<file path="config.mk">
export PLATFORM = ihp-sg13g2
export DESIGN_NAME = pipe_hazard_ctrl
export DESIGN_NICKNAME = d
export VERILOG_FILES = /design/src/rtl/pipe_hazard_ctrl.sv
export SDC_FILE = /design/constraint.sdc
export NUM_CORES = 1
export LEC_CHECK = 0
export BUFFER_PORTS_ARGS = -buffer_cell sg13g2_buf_2
export CORE_ASPECT_RATIO = 0.6
export CORE_UTILIZATION = 55
export DETAILED_ROUTE_END_ITERATION = 8
export GPL_ROUTABILITY_DRIVEN = 0
export PLACE_DENSITY = 0.79
export SLEW_MARGIN = 20
export SYNTH_ARGS = -nofsm -noshare
export SYNTH_HDL_FRONTEND = slang
export SYNTH_SLANG_ARGS = --single-unit
export TNS_END_PERCENT = 50
</file>
<file path="constraint.sdc">
create_clock -name clk -period 1.76 [get_ports clk]
set_input_delay 0.352 -clock clk [delete_from_list [all_inputs] [get_ports clk]]
set_output_delay 0.352 -clock clk [all_outputs]
set_load 0.03 [all_outputs]
</file>
<file path="src/rtl/pipe_hazard_ctrl.sv">
// pipe_hazard_ctrl: stall/flush sequencer for a 5-stage MIPS32 pipeline.
// Combines load-use detection, taken-branch flushing, a divider hand-shake FSM,
// and a data-memory wait hold with timeout, plus a stall-cycle counter.
module pipe_hazard_ctrl #(
    parameter int TMO_W       = 8,
    parameter int MEM_TIMEOUT = 255,
    parameter int CNT_W       = 32
) (
    input  logic             clk,
    input  logic             rst,
    input  logic [4:0]       id_rs,
    input  logic [4:0]       id_rt,
    input  logic             id_rs_used,
    input  logic             id_rt_used,
    input  logic             id_branch_taken,
    input  logic             ex_mem_rd,
    input  logic [4:0]       ex_waddr,
    input  logic             ex_div_start,
    input  logic             div_done,
    input  logic             mem_req,
    input  logic             mem_ack,
    output logic             stall_pc,
    output logic             stall_if_id,
    output logic             stall_id_ex,
    output logic             stall_ex_mem,
    output logic             flush_if_id,
    output logic             flush_id_ex,
    output logic             flush_ex_mem,
    output logic             flush_mem_wb,
    output logic             div_go,
    output logic             bus_err,
    output logic [CNT_W-1:0] stall_cycles
);

    localparam logic [TMO_W-1:0] TMO_VAL = TMO_W'(MEM_TIMEOUT);

    typedef enum logic [1:0] {
        IDLE     = 2'd0,
        DIV_BUSY = 2'd1,
        DIV_DONE = 2'd2
    } div_state_t;

    div_state_t       state;
    div_state_t       next_state;
    logic [TMO_W-1:0] wait_cnt;
    logic             lu;
    logic             mh;
    logic             db;
    logic             start_div;
    logic             hold_front;

    // Hazard detection, divider next-state, and all stall/flush outputs (gated off during reset)
    always_comb begin
        next_state = state;
        db         = 1'b0;
        start_div  = 1'b0;

        lu = ex_mem_rd && (ex_waddr != 5'd0) &&
             ((id_rs_used && (id_rs == ex_waddr)) || (id_rt_used && (id_rt == ex_waddr)));
        mh = mem_req && !mem_ack && (wait_cnt != TMO_VAL);

        case (state)
            IDLE: begin
                if (ex_div_start) begin
                    db = 1'b1;
                    if (!mh) begin
                        next_state = DIV_BUSY;
                        start_div  = 1'b1;
                    end
                end
            end
            DIV_BUSY: begin
                db = 1'b1;
                if (div_done) begin
                    next_state = mh ? DIV_DONE : IDLE;
                end
            end
            DIV_DONE: begin
                db = mh;
                if (!mh) begin
                    next_state = IDLE;
                end
            end
            default: begin
                next_state = IDLE;
            end
        endcase

        hold_front   = mh || db || lu;
        stall_pc     = !rst && hold_front;
        stall_if_id  = !rst && hold_front;
        stall_id_ex  = !rst && (mh || db);
        stall_ex_mem = !rst && mh;
        flush_mem_wb = !rst && mh;
        flush_ex_mem = !rst && db && !mh;
        flush_id_ex  = !rst && lu && !mh && !db;
        flush_if_id  = !rst && id_branch_taken && !hold_front;
        div_go       = !rst && start_div;
    end

    // Divider sequencing state register
    always_ff @(posedge clk) begin
        if (rst) begin
            state <= IDLE;
        end else begin
            state <= next_state;
        end
    end

    // Memory wait counter; on reaching the timeout the hold is dropped and a sticky error is raised
    always_ff @(posedge clk) begin
        if (rst) begin
            wait_cnt <= '0;
            bus_err  <= 1'b0;
        end else if (mem_req && !mem_ack) begin
            if (wait_cnt == TMO_VAL) begin
                wait_cnt <= '0;
                bus_err  <= 1'b1;
            end else begin
                wait_cnt <= wait_cnt + TMO_W'(1);
            end
        end else begin
            wait_cnt <= '0;
        end
    end

    // Performance counter of cycles in which the PC was held
    always_ff @(posedge clk) begin
        if (rst) begin
            stall_cycles <= '0;
        end else if (stall_pc) begin
            stall_cycles <= stall_cycles + CNT_W'(1);
        end
    end

endmodule

</file>
* Yosys cells after proc, flatten, opt, wreduce, memory -nomap -nowiden
Index checks and enable logic that the tools add are counted.
** Word-level totals
- Register bits :: 43
- Input port bits :: 25
- Output and inout port bits :: 42
- Logic and storage cells :: 58
** Operators by class
- Add/sub/neg operators :: 2
- Equal/unequal tests :: 10
- Mux-type cells :: 11
- Bitwise gates (word level) :: 1
- Reductions and logical operators :: 30
** Operator list (count)
- 32-bit by 1-bit adder with 32-bit output (second input constant) :: 1
- 1-bit logical AND :: 17
- 5-bit equality test :: 2
- 2-bit 2-to-1 mux :: 5
- 8-bit by 1-bit adder with 8-bit output (second input constant) :: 1
- 8-bit equality test (second input constant) :: 1
- 2-bit != test (second input constant) :: 4
- 8-bit != test (second input constant) :: 1
- 2-bit case mux with 3 select lines :: 1
- 1-bit zero test :: 5
- 5-bit nonzero test :: 1
- 1-bit 2-to-1 mux :: 4
- 4-bit AND reduction :: 1
- 1-bit logical OR :: 3
- 1-bit case mux with 3 select lines :: 1
- 3-bit OR reduction :: 1
- 2-bit by 1-bit equality test with 1-bit output (second input constant) :: 1
- 2-bit equality test (second input constant) :: 1
- 2-bit zero test :: 1
- 2-bit AND reduction :: 1
- 1-bit NOT :: 1

* Longest topological paths before layout
Gate-level depths: netlist of the first run.
- Depth in word-level cells :: 8
- Gate-level depth with buffers :: 8
- Gate-level depth less buffers :: 6

* Least setup slack after synthesis of the first run
No wires, ideal clock.
- Path type :: input port to output port
- Start :: input ex_waddr[2]
- End :: output stall_pc
- Arrival time :: 1580 ps
- Slack :: -172 ps
- Stages :: 8
- Cell sequence :: xor2_1 nor4_1 a22oi_1 o21ai_1 buf_1 buf_1 nor2b_1 buf_1
** Between the ends
- Word-level cells in the longest chain between the ends :: 6
- Elaborated cells between the ends (all ways) :: 10
** Ends and longest elaborated chain
- start: declaration :: RTL line 17 : input logic [4:0] ex_waddr,
- 5-bit equality test :: RTL line 59 : ((id_rs_used && (id_rs == ex_waddr)) || (id_rt_used && (id_rt == ex_waddr)));
- 1-bit logical AND :: RTL line 59
- 1-bit logical OR :: RTL line 59
- 1-bit logical AND * :: RTL line 58 : lu = ex_mem_rd && (ex_waddr != 5'd0) &&
- 1-bit logical OR * :: RTL line 89 : hold_front = mh || db || lu;
- 1-bit logical AND *
- end: declaration :: RTL line 22 : output logic stall_pc,
Every way passes the cells marked *; elsewhere a longest branch is shown, timed or not.

* Final worst setup path of the first run
- Start :: input ex_waddr[4]
- End :: output stall_if_id
** Between the ends
- Word-level cells in the longest chain between the ends :: 6
- Elaborated cells between the ends (all ways) :: 10
** Ends and longest elaborated chain
- 5-bit equality test :: RTL line 59
- 1-bit logical AND :: RTL line 59
- 1-bit logical OR :: RTL line 59
- 1-bit logical AND * :: RTL line 58
- 1-bit logical OR * :: RTL line 89
- 1-bit logical AND * :: RTL line 91 : stall_if_id = !rst && hold_front;
- end: declaration :: RTL line 23 : output logic stall_if_id,
Marked as above.

==> results of run 1 <==
==> layout by cell type (no fill, tap or decap), types with 5 or more instances in the layout <==
| cell | synthesis | layout |
|---|---|---|
| buf_2 | 4 | 70 |
| dfrbpq_1 | 43 | 43 |
| tiehi | 1 | 43 |
| inv_1 | 32 | 37 |
| nand3_1 | 37 | 37 |
| a21oi_1 | 32 | 32 |
| a21o_1 | 29 | 29 |
| nor2_1 | 22 | 22 |
| buf_1 | 13 | 19 |
| nor3_1 | 17 | 17 |
| xor2_1 | 12 | 12 |
| buf_4 | 1 | 11 |
| nand4_1 | 8 | 8 |
| nand2_1 | 8 | 8 |
| nor4_1 | 8 | 7 |
| xnor2_1 | 5 | 5 |
| and2_1 | 5 | 5 |
==> worst reg2reg max path, delay by kind of cell, from the launching register on <==
kind	cells	stage delay, ns
AND/OR/NAND/NOR	5	0.87
flip-flops	1	0.23
buffers and inverters	2	0.20
AO/OA/AOI/OAI	1	0.09
==> power groups by stage <==
stage | Sequential, mW | Clock (mW) | Combinational [mW]
after detailed placement | 1.35 | 0 | 0.157
final | 1.34 | 0.411 | 0.161
after global placement | 1.35 | 0 | 0.152
after CTS | 1.34 | 0.423 | 0.157
after floorplan | 1.36 | 0 | 0.0921
after global routing | 1.33 | 0.460 | 0.178
==> metrics by stage <==
stage                      util  cells
after global routing      0.720    432
final                     0.720    432
after global placement    0.696    416
after floorplan               -    344
after CTS                 0.716    430
after detailed placement  0.696    416
==> per-layer routing <==
layer	track usage	part of all wire	vias to the layer above	wire length (um)
Metal1	-	-	1289	-
Metal2	0.206	0.55	1042	4960
Metal3	0.122	0.43	57	3890
Metal4	0	0.023	0	207
Metal5	0	0	-	0
==> repair_timing <==
action	4_1_cts	5_1_grt
setup endpoints to repair	0	7
setup buffers	0	2
endpoints found under the hold margin	0	0
hold buffers	0	0
resized for setup	0	1
==> cells by family after synthesis <==
| logic type | synth area share |
|---|---|
| AO/OA/AOI/OAI | 0.152 |
| XOR/XNOR | 0.0539 |
| buffers and inverters | 0.0713 |
| flip-flops | 0.460 |
| multiplexers | 0.0119 |
| other | 0.00159 |
| AND/OR/NAND/NOR | 0.249 |
==> state kept, by name, summed over array words and instances (netlist names) <==
| register | cells |
|---|---|
| state | 2 |
| stall_cycles | 32 |
| wait_cnt | 8 |
| bus_err | 1 |
==> cell type report <==
cell class	count	area, um^2
tie cells	43	312
flip-flops and latches	43	2110
repair buffers	92	826
multi-input cells	207	2150
inverters	33	181
clock buffers	9	131
clock inverters	5	27.2
fillers	409	2230
==> synth_stat cells <==
cell	instances	area share
or4_1	1	0.0032
a21oi_1	32	0.063
nor2_1	22	0.035
nor4_1	8	0.019
nand3_1	37	0.073
dfrbpq_1	43	0.46
a22oi_1	1	0.0024
nand2b_1	1	0.0020
inv_2	1	0.0016
and3_1	2	0.0055
a21o_1	29	0.080
xnor2_1	5	0.016
nand3b_1	1	0.0028
buf_4	1	0.0032
nor4_2	2	0.0095
tiehi	1	0.0016
or3_2	1	0.0032
nor3_1	17	0.034
buf_2	4	0.0079
and4_1	2	0.0063
inv_1	32	0.038
xor2_1	12	0.038
and2_1	5	0.0099
nand2_1	8	0.013
mux2_1	3	0.012
or2_1	3	0.0059
nor2b_1	4	0.0079
buf_1	13	0.021
nand4_1	8	0.019
o21ai_1	3	0.0059
==> how the worst min path moves through the flow <==
stage                            from  slack, ns           to  cells past startpoint
after floorplan           wait_cnt[7]       0.27  wait_cnt[7]                      2
after global placement        bus_err       0.28      bus_err                      2
after detailed placement      bus_err       0.29      bus_err                      2
after CTS                         rst       0.29     state[0]                      2
after global routing              rst       0.29     state[0]                      2
final                         bus_err       0.29      bus_err                      2
==> metrics.md, run 1 <==
| Metric | Value |
|---|---|
| Worst-Margin Slew | 0.225 ns |
| Via count | 2388 |
| CP Depth | 7 |
| Peak supply drop | ~5.0 mV |
| Worst hold slack | 0.293 ns |
| Root buffer cell | buf_4 |
| Post-route setup slack | 0.116 ns |
| Die area | between 0.015 and 0.02 mm^2 |
| Final Power | 1.91 mW |
| Total grt overflow | 0 |
| Ys Warns | 1 |
| Critical path, cell by cell | buf_2 > xor2_1 > nor4_1 > a22oi_1 > o21ai_1 > nor2b_2 > buf_2 |
| WL per Instance | 21.0 um |
| Setup_tns | 0 ns |
| Final Hold Fails | 0 |
| Pwr Density | 333 mW/mm^2 |
| #FFs+latches synth | between 40 and 50 |
| Htree depth | 3 |
| Clock-pin transition on the worst setup and hold timing paths | ~0.040 ns |
| Switching share of power | 0.168 |
| CTS buffer count | 9 |
| CP max-delay cell | nor4_1 |
| Placeable Area | 0.00797 mm^2 |
| Mapped Cells | around 300 |
| Dpl ws | 0.0421 ns |
| Antenna violations before repair | 0 |
| Crit Path Max Fanout | 3 |
| # setup viols final | 0 |
| Final wirelength | approximately 9100 um |
| Switching Power | 320 uW |
| Vias in the first global route | 2443 |
| GRT Total Usage | 0.0788 |
| Reg2reg setup slack | ~0.24 ns |
| Placed Instance Area | 0.00554 mm^2 |
| Unrepaired setup endpoints after global routing | true |
| Site row count | 18 |
| Sequential share of power | 0.700 |
| Worst reg-to-reg path cell count | 8 |
| IO Count | 67 |
| Endpoint class of the critical path | output pin |
| Vias per Instance | between 5 and 6 |
| RR Endpoint | stall_cycles[25] |
| CTS Sinks | 43 |
| CTS tree | built |
| Combinational share of power | 0.084 |
| Ant. Diodes | 0 |
| DRT Pass-1 Iters | 4 |
| Crit Path Class | in -> out |
| Critical path's top delay family | simple AND/OR/NAND/NOR gates |
| Most numerous cell on the critical path | buf_2 |
| Synth unique cells | 30 |
| Nets | 454 |
| Max-slew violations | 0 |
| Clock power frac | 0.215 |
| Final setup skew | 0.00619 ns |
| Worst-Skew Late Latency | 0.23 ns |
| Port Buf Inserts | 66 |
| Hold WC Path Type | reg -> reg |
| Tcrit/Tclk final | 0.934 |
| Critical Path Source Type | primary input |
| Max-fanout violation count | 0 |
| Worst Path Buf+Inv | 2 |
| Final HPWL DP | 7410 um |
| Max Cap Viol | 0 |
| Worst endpoint required time | 1.41 ns |
| Sequential share of the synthesized area | 0.460 |
| Relative slew slack | 0.910 |
| Share of cells above drive strength 1 | 0.204 |
| Die W | 153 um |
| Synthesized area | 0.00458 mm^2 |
| Critical Path AT | 1.29 ns |
| Maximum clock rate | 608 MHz |
| Initial core utilization | 0.574 |
| Slowest stage delay, CP | 0.20 ns |
| Period minus WS final | 1.64 ns |
| Tap cells | 0 |
| Critical R2R Launch | stall_cycles[8] |
| Initial DRC Count | between 150 and 200 |
| Design Area, Final | 0.00574 mm^2 |
| Critical path origin | ex_waddr[4] |
| Drt drc | 0 |
| Leakage | between 150 and 200 nW |
| First-pass GRT wire length | 14800 um |
| Status | finished, final reports clean |
| Largest net degree at the start of global routing | 9 |
| Synthesized area per cell | around 15 um^2 |
| Clk buf depth | 2 |
| DRT antenna net count | 0 |
| Chip height | ~110 um |
| Int Power | 1.59 mW |
| Synth-to-Final Area Change | 25.3% |
| CP Capture Point | stall_if_id |
Power figures use the tool's default switching activity.
==> run 2: changes to the inputs <==
CORE_MARGIN = 20   (was default)
==> run 2 against run 1 <==
- critical path depth fell by 1
- global-route usage fell by 0.27 points
- via count fell by 0.13%
- highest routed layer unchanged
- core utilization rose by 4.0 points
- combinational power barely moved
- clock-buffer cell count did not move
- die area rose by 8.2%
- cell area rose by 0.13%
- clock skew rose by 0.0028 ns
- sequential cell count did not move
- final cell count rose by 0.46%
- critical path type is now reg -> out
- clock power rose by 2%
==> metrics.md, run 2 (synthesis results as in run 1) <==
| Metric | Value |
|---|---|
| Initial DRC Count | 146 (-12%) |
| Pwr Density | 334 mW/mm^2 (+0.32%) |
| Final wirelength | 9460 um (+4.4%) |
| Nets | 456 (+0.44%) |
| Critical Path Source Type | flip-flop |
| Endpoint class of the critical path | output pin |
| FILL cells | 346 (-15%) |
| Max Cap Viol | 0 (unchanged) |
| Relative slew slack | 0.899 (-0.0114) |
| Max-fanout violation count | 0 (unchanged) |
| Total grt overflow | 0 (unchanged) |
| Worst-Margin Slew | 0.253 ns (+0.0286 ns) |
| CTS buffer count | 9 (unchanged) |
| Worst hold slack | 0.292 ns (-0.00115 ns) |
| DRT antenna net count | 0 (unchanged) |
| Top flop regs | stall_cycles (32), wait_cnt (8), state (2) |
| CTS tree | built |
| Via count | 2385 (-0.13%) |
| Period minus WS final | 1.64 ns (-0.00418 ns) |
| Register name with the most flops | stall_cycles |
| Placeable Area | 0.00756 mm^2 (-5.2%) |
| Final setup skew | 0.00897 ns (+0.00278 ns) |
| Drt drc | 0 (unchanged) |
| Worst endpoint required time | 1.41 ns (about the same) |
| Crit Path Max Fanout | 4 (+1) |
| First-pass GRT wire length | 15100 um (+2.3%) |
| Hold WC Path Type | reg -> reg |
| Ant. Diodes | 0 (unchanged) |
| Root buffer cell | buf_4 |
| Initial core utilization | 0.606 (+0.0313) |
| Share of cells above drive strength 1 | 0.205 (+0.00137) |
| Vias in the first global route | 2402 (-1.7%) |
| Peak supply drop | 3.63 mV (-28%) |
| Final HPWL DP | 7670 um (+3.5%) |
| Site row count | 17 (-1) |
| Setup_tns | 0 ns (unchanged) |
| IO Count | 67 (unchanged) |
| Cts hold-fix bufs | 0 (unchanged) |
| Tap cells | 0 (unchanged) |
| CTS Sinks | 43 (unchanged) |
| Maximum clock rate | 610 MHz (+0.25%) |
| Die W | 158 um (+3.3%) |
| Chip height | 111 um (+4.7%) |
| Max-slew violations | 0 (unchanged) |
| WL per Instance | 21.8 um (+3.9%) |
| Unrepaired setup endpoints after global routing | false |
| Leading cell types in the layout, fill and taps excluded | buf_2, tiehi, dfrbpq_1, inv_1, nand3_1 |
| Leakage | 141 nW (-11%) |
| Critical Path AT | 1.29 ns (about the same) |
| Port Buf Inserts | 66 (unchanged) |
| Clk buf depth | 2 (unchanged) |
| Synth-to-Final Area Change | 25.4% |
| # setup viols final | 0 (unchanged) |
| Commonest non-fill, non-tap cell in the layout | buf_2 |
| Worst-Skew Late Latency | 0.23 ns (about the same) |
| Die area | 0.0175 mm^2 (+8.2%) |
| Vias per Instance | 5.50 (-0.59%) |
| Crit Path Class | reg -> out |
| Htree depth | 3 (unchanged) |
| GRT Total Usage | 0.0761 (-0.00270) |
| Final Hold Fails | 0 (unchanged) |
| DRT Pass-1 Iters | 4 (unchanged) |
| Antenna violations before repair | 0 (unchanged) |
| Number of flip-flops in the largest register | 32 (unchanged) |
| Clock-pin transition on the worst setup and hold timing paths | 0.04 ns (about the same) |
| Status | finished, final reports clean |
| Largest net degree at the start of global routing | 9 (unchanged) |
| Tcrit/Tclk final | 0.932 (-0.00237) |
## run 2: worst paths after layout
kind	slack [ns]	end	cells after the start	start
hold reg to reg	0.29	bus_err	2	bus_err
hold / removal	0.29	bus_err	2	bus_err
setup / recovery	0.12	div_go	6	wait_cnt[2]
setup reg to reg	0.26	stall_cycles[28]	9	wait_cnt[2]
## run 2: per-layer routing
layer | routed length (um) | track usage | share of wire | up-vias
Metal5 | 0 | 0 | 0 | -
Metal4 | 292 | 0.00390 | 0.031 | 0
Metal3 | 4040 | 0.123 | 0.43 | 66
Metal2 | 5130 | 0.185 | 0.54 | 1031
Metal1 | - | - | - | 1288
## run 2: repair_timing
action | in CTS | in global routing
setup buffers | 0 | 3
resized for setup | 0 | 2
endpoints found under the setup margin | 0 | 8
## run 2: layout make-up
class | instances | area [um^2] | area share
multi-input cells | 207 | 2140 | 0.373
flip-flops and latches | 43 | 2110 | 0.367
repair buffers | 94 | 842 | 0.147
tie cells | 43 | 312 | 0.0543
inverters | 33 | 181 | 0.0316
clock buffers | 9 | 131 | 0.0227
clock inverters | 5 | 27.2 | 0.00474
## run 2: power by group
| part | internal, mW | switching (mW) | total [mW] |
|---|---|---|---|
| clock network | 0.196 | 0.224 | 0.420 |
| logic | 0.0614 | 0.0995 | 0.161 |
| registers | 1.33 | 0.00499 | 1.33 |
| total | 1.59 | 0.328 | 1.92 |
## run 2: metrics by stage
step / area, um^2 / std cells / worst slack, ns / total power, mW / utilization
floorplan: 4890 / 344 / 0.00641 / 1.45 / -
global placement: 5550 / 417 / 0.153 / 1.51 / 0.735
detailed placement: 5550 / 417 / 0.0700 / 1.51 / 0.735
CTS: 5710 / 431 / 0.0773 / 1.92 / 0.756
global route: 5740 / 434 / 0.00760 / 1.99 / 0.760
finish: 5740 / 434 / 0.120 / 1.92 / 0.760
## run 2: worst max-delay path, cell delays in order (launching register included)
cell and delay, ns:
dfrbpq_1 0.23, nand4_1 0.17, o21ai_1 0.19, buf_2 0.14
nand2_1 0.07, nor4_1 0.12, buf_2 0.15
==> run 3: changes to the inputs <==
CORE_UTILIZATION = 40   (was 55)
PLACE_DENSITY = 0.6   (was 0.79)
RECOVER_POWER = 25   (was default)
==> run 3 against run 2 <==
- wire length is 6.1% lower
- clock skew is 0.0037 ns lower
- non-clock buffer count is 1 lower
- core utilization is 24 points lower
==> metrics.md, run 3 (synthesis results as in run 1) <==
| Metric | Value |
|---|---|
| Status | finished, final reports clean |
| Port Buf Inserts | 66 (unchanged) |
| Vias in the first global route | 2492 (+3.7%) |
| Endpoint class of the critical path | output pin |
| Die area | 0.0219 mm^2 (+25%) |
| RR Endpoint | stall_cycles[31] |
| Hold_sp | bus_err |
| Worst hold stages | 2 (unchanged) |
| Placeable Area | 0.0109 mm^2 (+45%) |
| Worst endpoint required time | 1.41 ns (about the same) |
| Worst hold slack | 0.289 ns (-0.00344 ns) |
| Max-fanout violation count | 0 (unchanged) |
| Top flop regs | stall_cycles (32), wait_cnt (8), state (2) |
| Root buffer cell | buf_4 |
| Worst reg-to-reg path cell count | 7 (-2) |
| Final Hold Fails | 0 (unchanged) |
| Relative slew slack | 0.916 (+0.0167) |
| Metal4 wire length | 76 um (-74%) |
| Maximum clock rate | 628 MHz (+3.0%) |
| # setup viols final | 0 (unchanged) |
| Dpl ws | 0.0578 ns (-0.0122 ns) |
| Reg2reg setup slack | 0.26 ns (about the same) |
| Final HPWL DP | 7300 um (-4.8%) |
| Leading cell types in the layout, fill and taps excluded | buf_2, tiehi, dfrbpq_1, buf_1 |
| Post-layout util | 0.520 (-0.240) |
| Critical path origin | wait_cnt[0] |
| Metal3 WL | 4220 um (+4.6%) |
| Number of flip-flops in the largest register | 32 (unchanged) |
| Site row count | 21 (+4) |
| Peak supply drop | 2.94 mV (-19%) |
| Max-slew violations | 0 (unchanged) |
| Worst-Skew Late Latency | 0.23 ns (about the same) |
| Ant. Diodes | 0 (unchanged) |
| Max Cap Viol | 0 (unchanged) |
| Clock-pin transition on the worst setup and hold timing paths | 0.05 ns (about the same) |
| Share of cells above drive strength 1 | 0.157 (-0.0480) |
| CTS Sinks | 43 (unchanged) |
| First-pass GRT wire length | 14400 um (-4.7%) |
| Tap cells | 0 (unchanged) |
| Initial DRC Count | 63 (-57%) |
| Final setup skew | 0.00522 ns (-0.00375 ns) |
| Final wirelength | 8880 um (-6.1%) |
| Nets | 455 (-0.22%) |
| Initial core utilization | 0.419 (-0.187) |
| Setup_tns | 0 ns (unchanged) |
| GRT Total Usage | 0.0567 (-0.0194) |
| Period minus WS final | 1.59 ns (-0.0480 ns) |
| Post-route setup slack | 0.168 ns (+0.0480 ns) |
| Vias per Instance | 5.34 (-2.8%) |
| Register name with the most flops | stall_cycles |
| DRT antenna net count | 0 (unchanged) |
| DRT Metal2 WL | 4580 um (-11%) |
| Antenna violations before repair | 0 (unchanged) |
| Commonest non-fill, non-tap cell in the layout | buf_2 |
| Hold EP | bus_err |
| Cts hold-fix bufs | 0 (unchanged) |
| FILL cells | 670 (+94%) |
| Leakage | 340 nW (+140%) |
| Clk buf depth | 2 (unchanged) |
| Via count | 2313 (-3.0%) |
| Tcrit/Tclk final | 0.904 (-0.0273) |
| Crit Path Max Fanout | 6 (+2) |
| Largest net degree at the start of global routing | 9 (unchanged) |
| Critical Path AT | 1.24 ns (-0.05 ns) |
| Drt drc | 0 (unchanged) |
| Final Power | 1.91 mW (-0.25%) |
| Crit Path Class | reg -> out |
| CTS tree | built |
| Die W | 178 um (+13%) |
| IO Count | 67 (unchanged) |
| WL per Instance | 20.5 um (-5.9%) |
| Critical Path Source Type | flip-flop |
| Total grt overflow | 0 (unchanged) |
| CTS buffer count | 9 (unchanged) |
| Htree depth | 3 (unchanged) |
| Hold WC Path Type | reg -> reg |
| Synth-to-Final Area Change | 24.2% |
| Critical R2R Launch | stall_cycles[4] |
| Pwr Density | 336 mW/mm^2 (+0.74%) |
| Chip height | 123 um (+11%) |
| Worst-Margin Slew | 0.211 ns (-0.0419 ns) |
| DRT Pass-1 Iters | 6 (+2) |
[run 3: area by class of cell]
| type | instances | area (um^2) | area share |
|---|---|---|---|
| multi-input combinational | 207 | 2140 | 0.377 |
| inverter | 33 | 181 | 0.0319 |
| clock inverter | 5 | 27.2 | 0.00479 |
| clock buffer | 9 | 131 | 0.0230 |
| timing repair buffer | 93 | 786 | 0.138 |
| tie | 43 | 312 | 0.0549 |
| sequential | 43 | 2110 | 0.371 |
[run 3: what timing repair did]
| item | CTS | global route |
|---|---|---|
| setup endpoints to repair | 0 | 1 |
| resized for setup | 0 | 2 |
| setup buffers | 0 | 2 |
[run 3: how the worst max path moves through the flow]
stage | slack [ns] | cells after the start | end
finish | 0.17 | 7 | stall_if_id
global route | -0.01 | 6 | flush_id_ex
CTS | 0.11 | 6 | flush_id_ex
detailed placement | 0.06 | 10 | stall_cycles[1]
global placement | 0.12 | 10 | stall_cycles[6]
floorplan | 0.006 | 8 | stall_pc
[run 3: per-layer routing]
metal / GRT usage / part of all wire
Metal5: 0 / 0
Metal4: 0 / 0.0086
Metal3: 0.103 / 0.48
Metal2: 0.125 / 0.52
[run 3: power breakdown]
part	switching (mW)	total, mW	internal [mW]
combinational	0.0979	0.158	0.0601
clock	0.221	0.418	0.196
sequential	0.00526	1.34	1.33
[run 3: stage by stage]
| step | area, um^2 | instances |
|---|---|---|
| final | 5690 | 433 |
| after global routing | 5690 | 433 |
| after CTS | 5700 | 431 |
| after detailed placement | 5550 | 417 |
| after global placement | 5550 | 417 |
| after floorplan | 4890 | 344 |
[run 3: critical path, stage by stage, from the launching register on]
cell and delay, ns:
dfrbpq_1 0.24, nand4_1 0.15, o21ai_1 0.14, buf_1 0.09, and2_1 0.10, o21ai_1 0.07
nor2b_2 0.10, buf_2 0.12
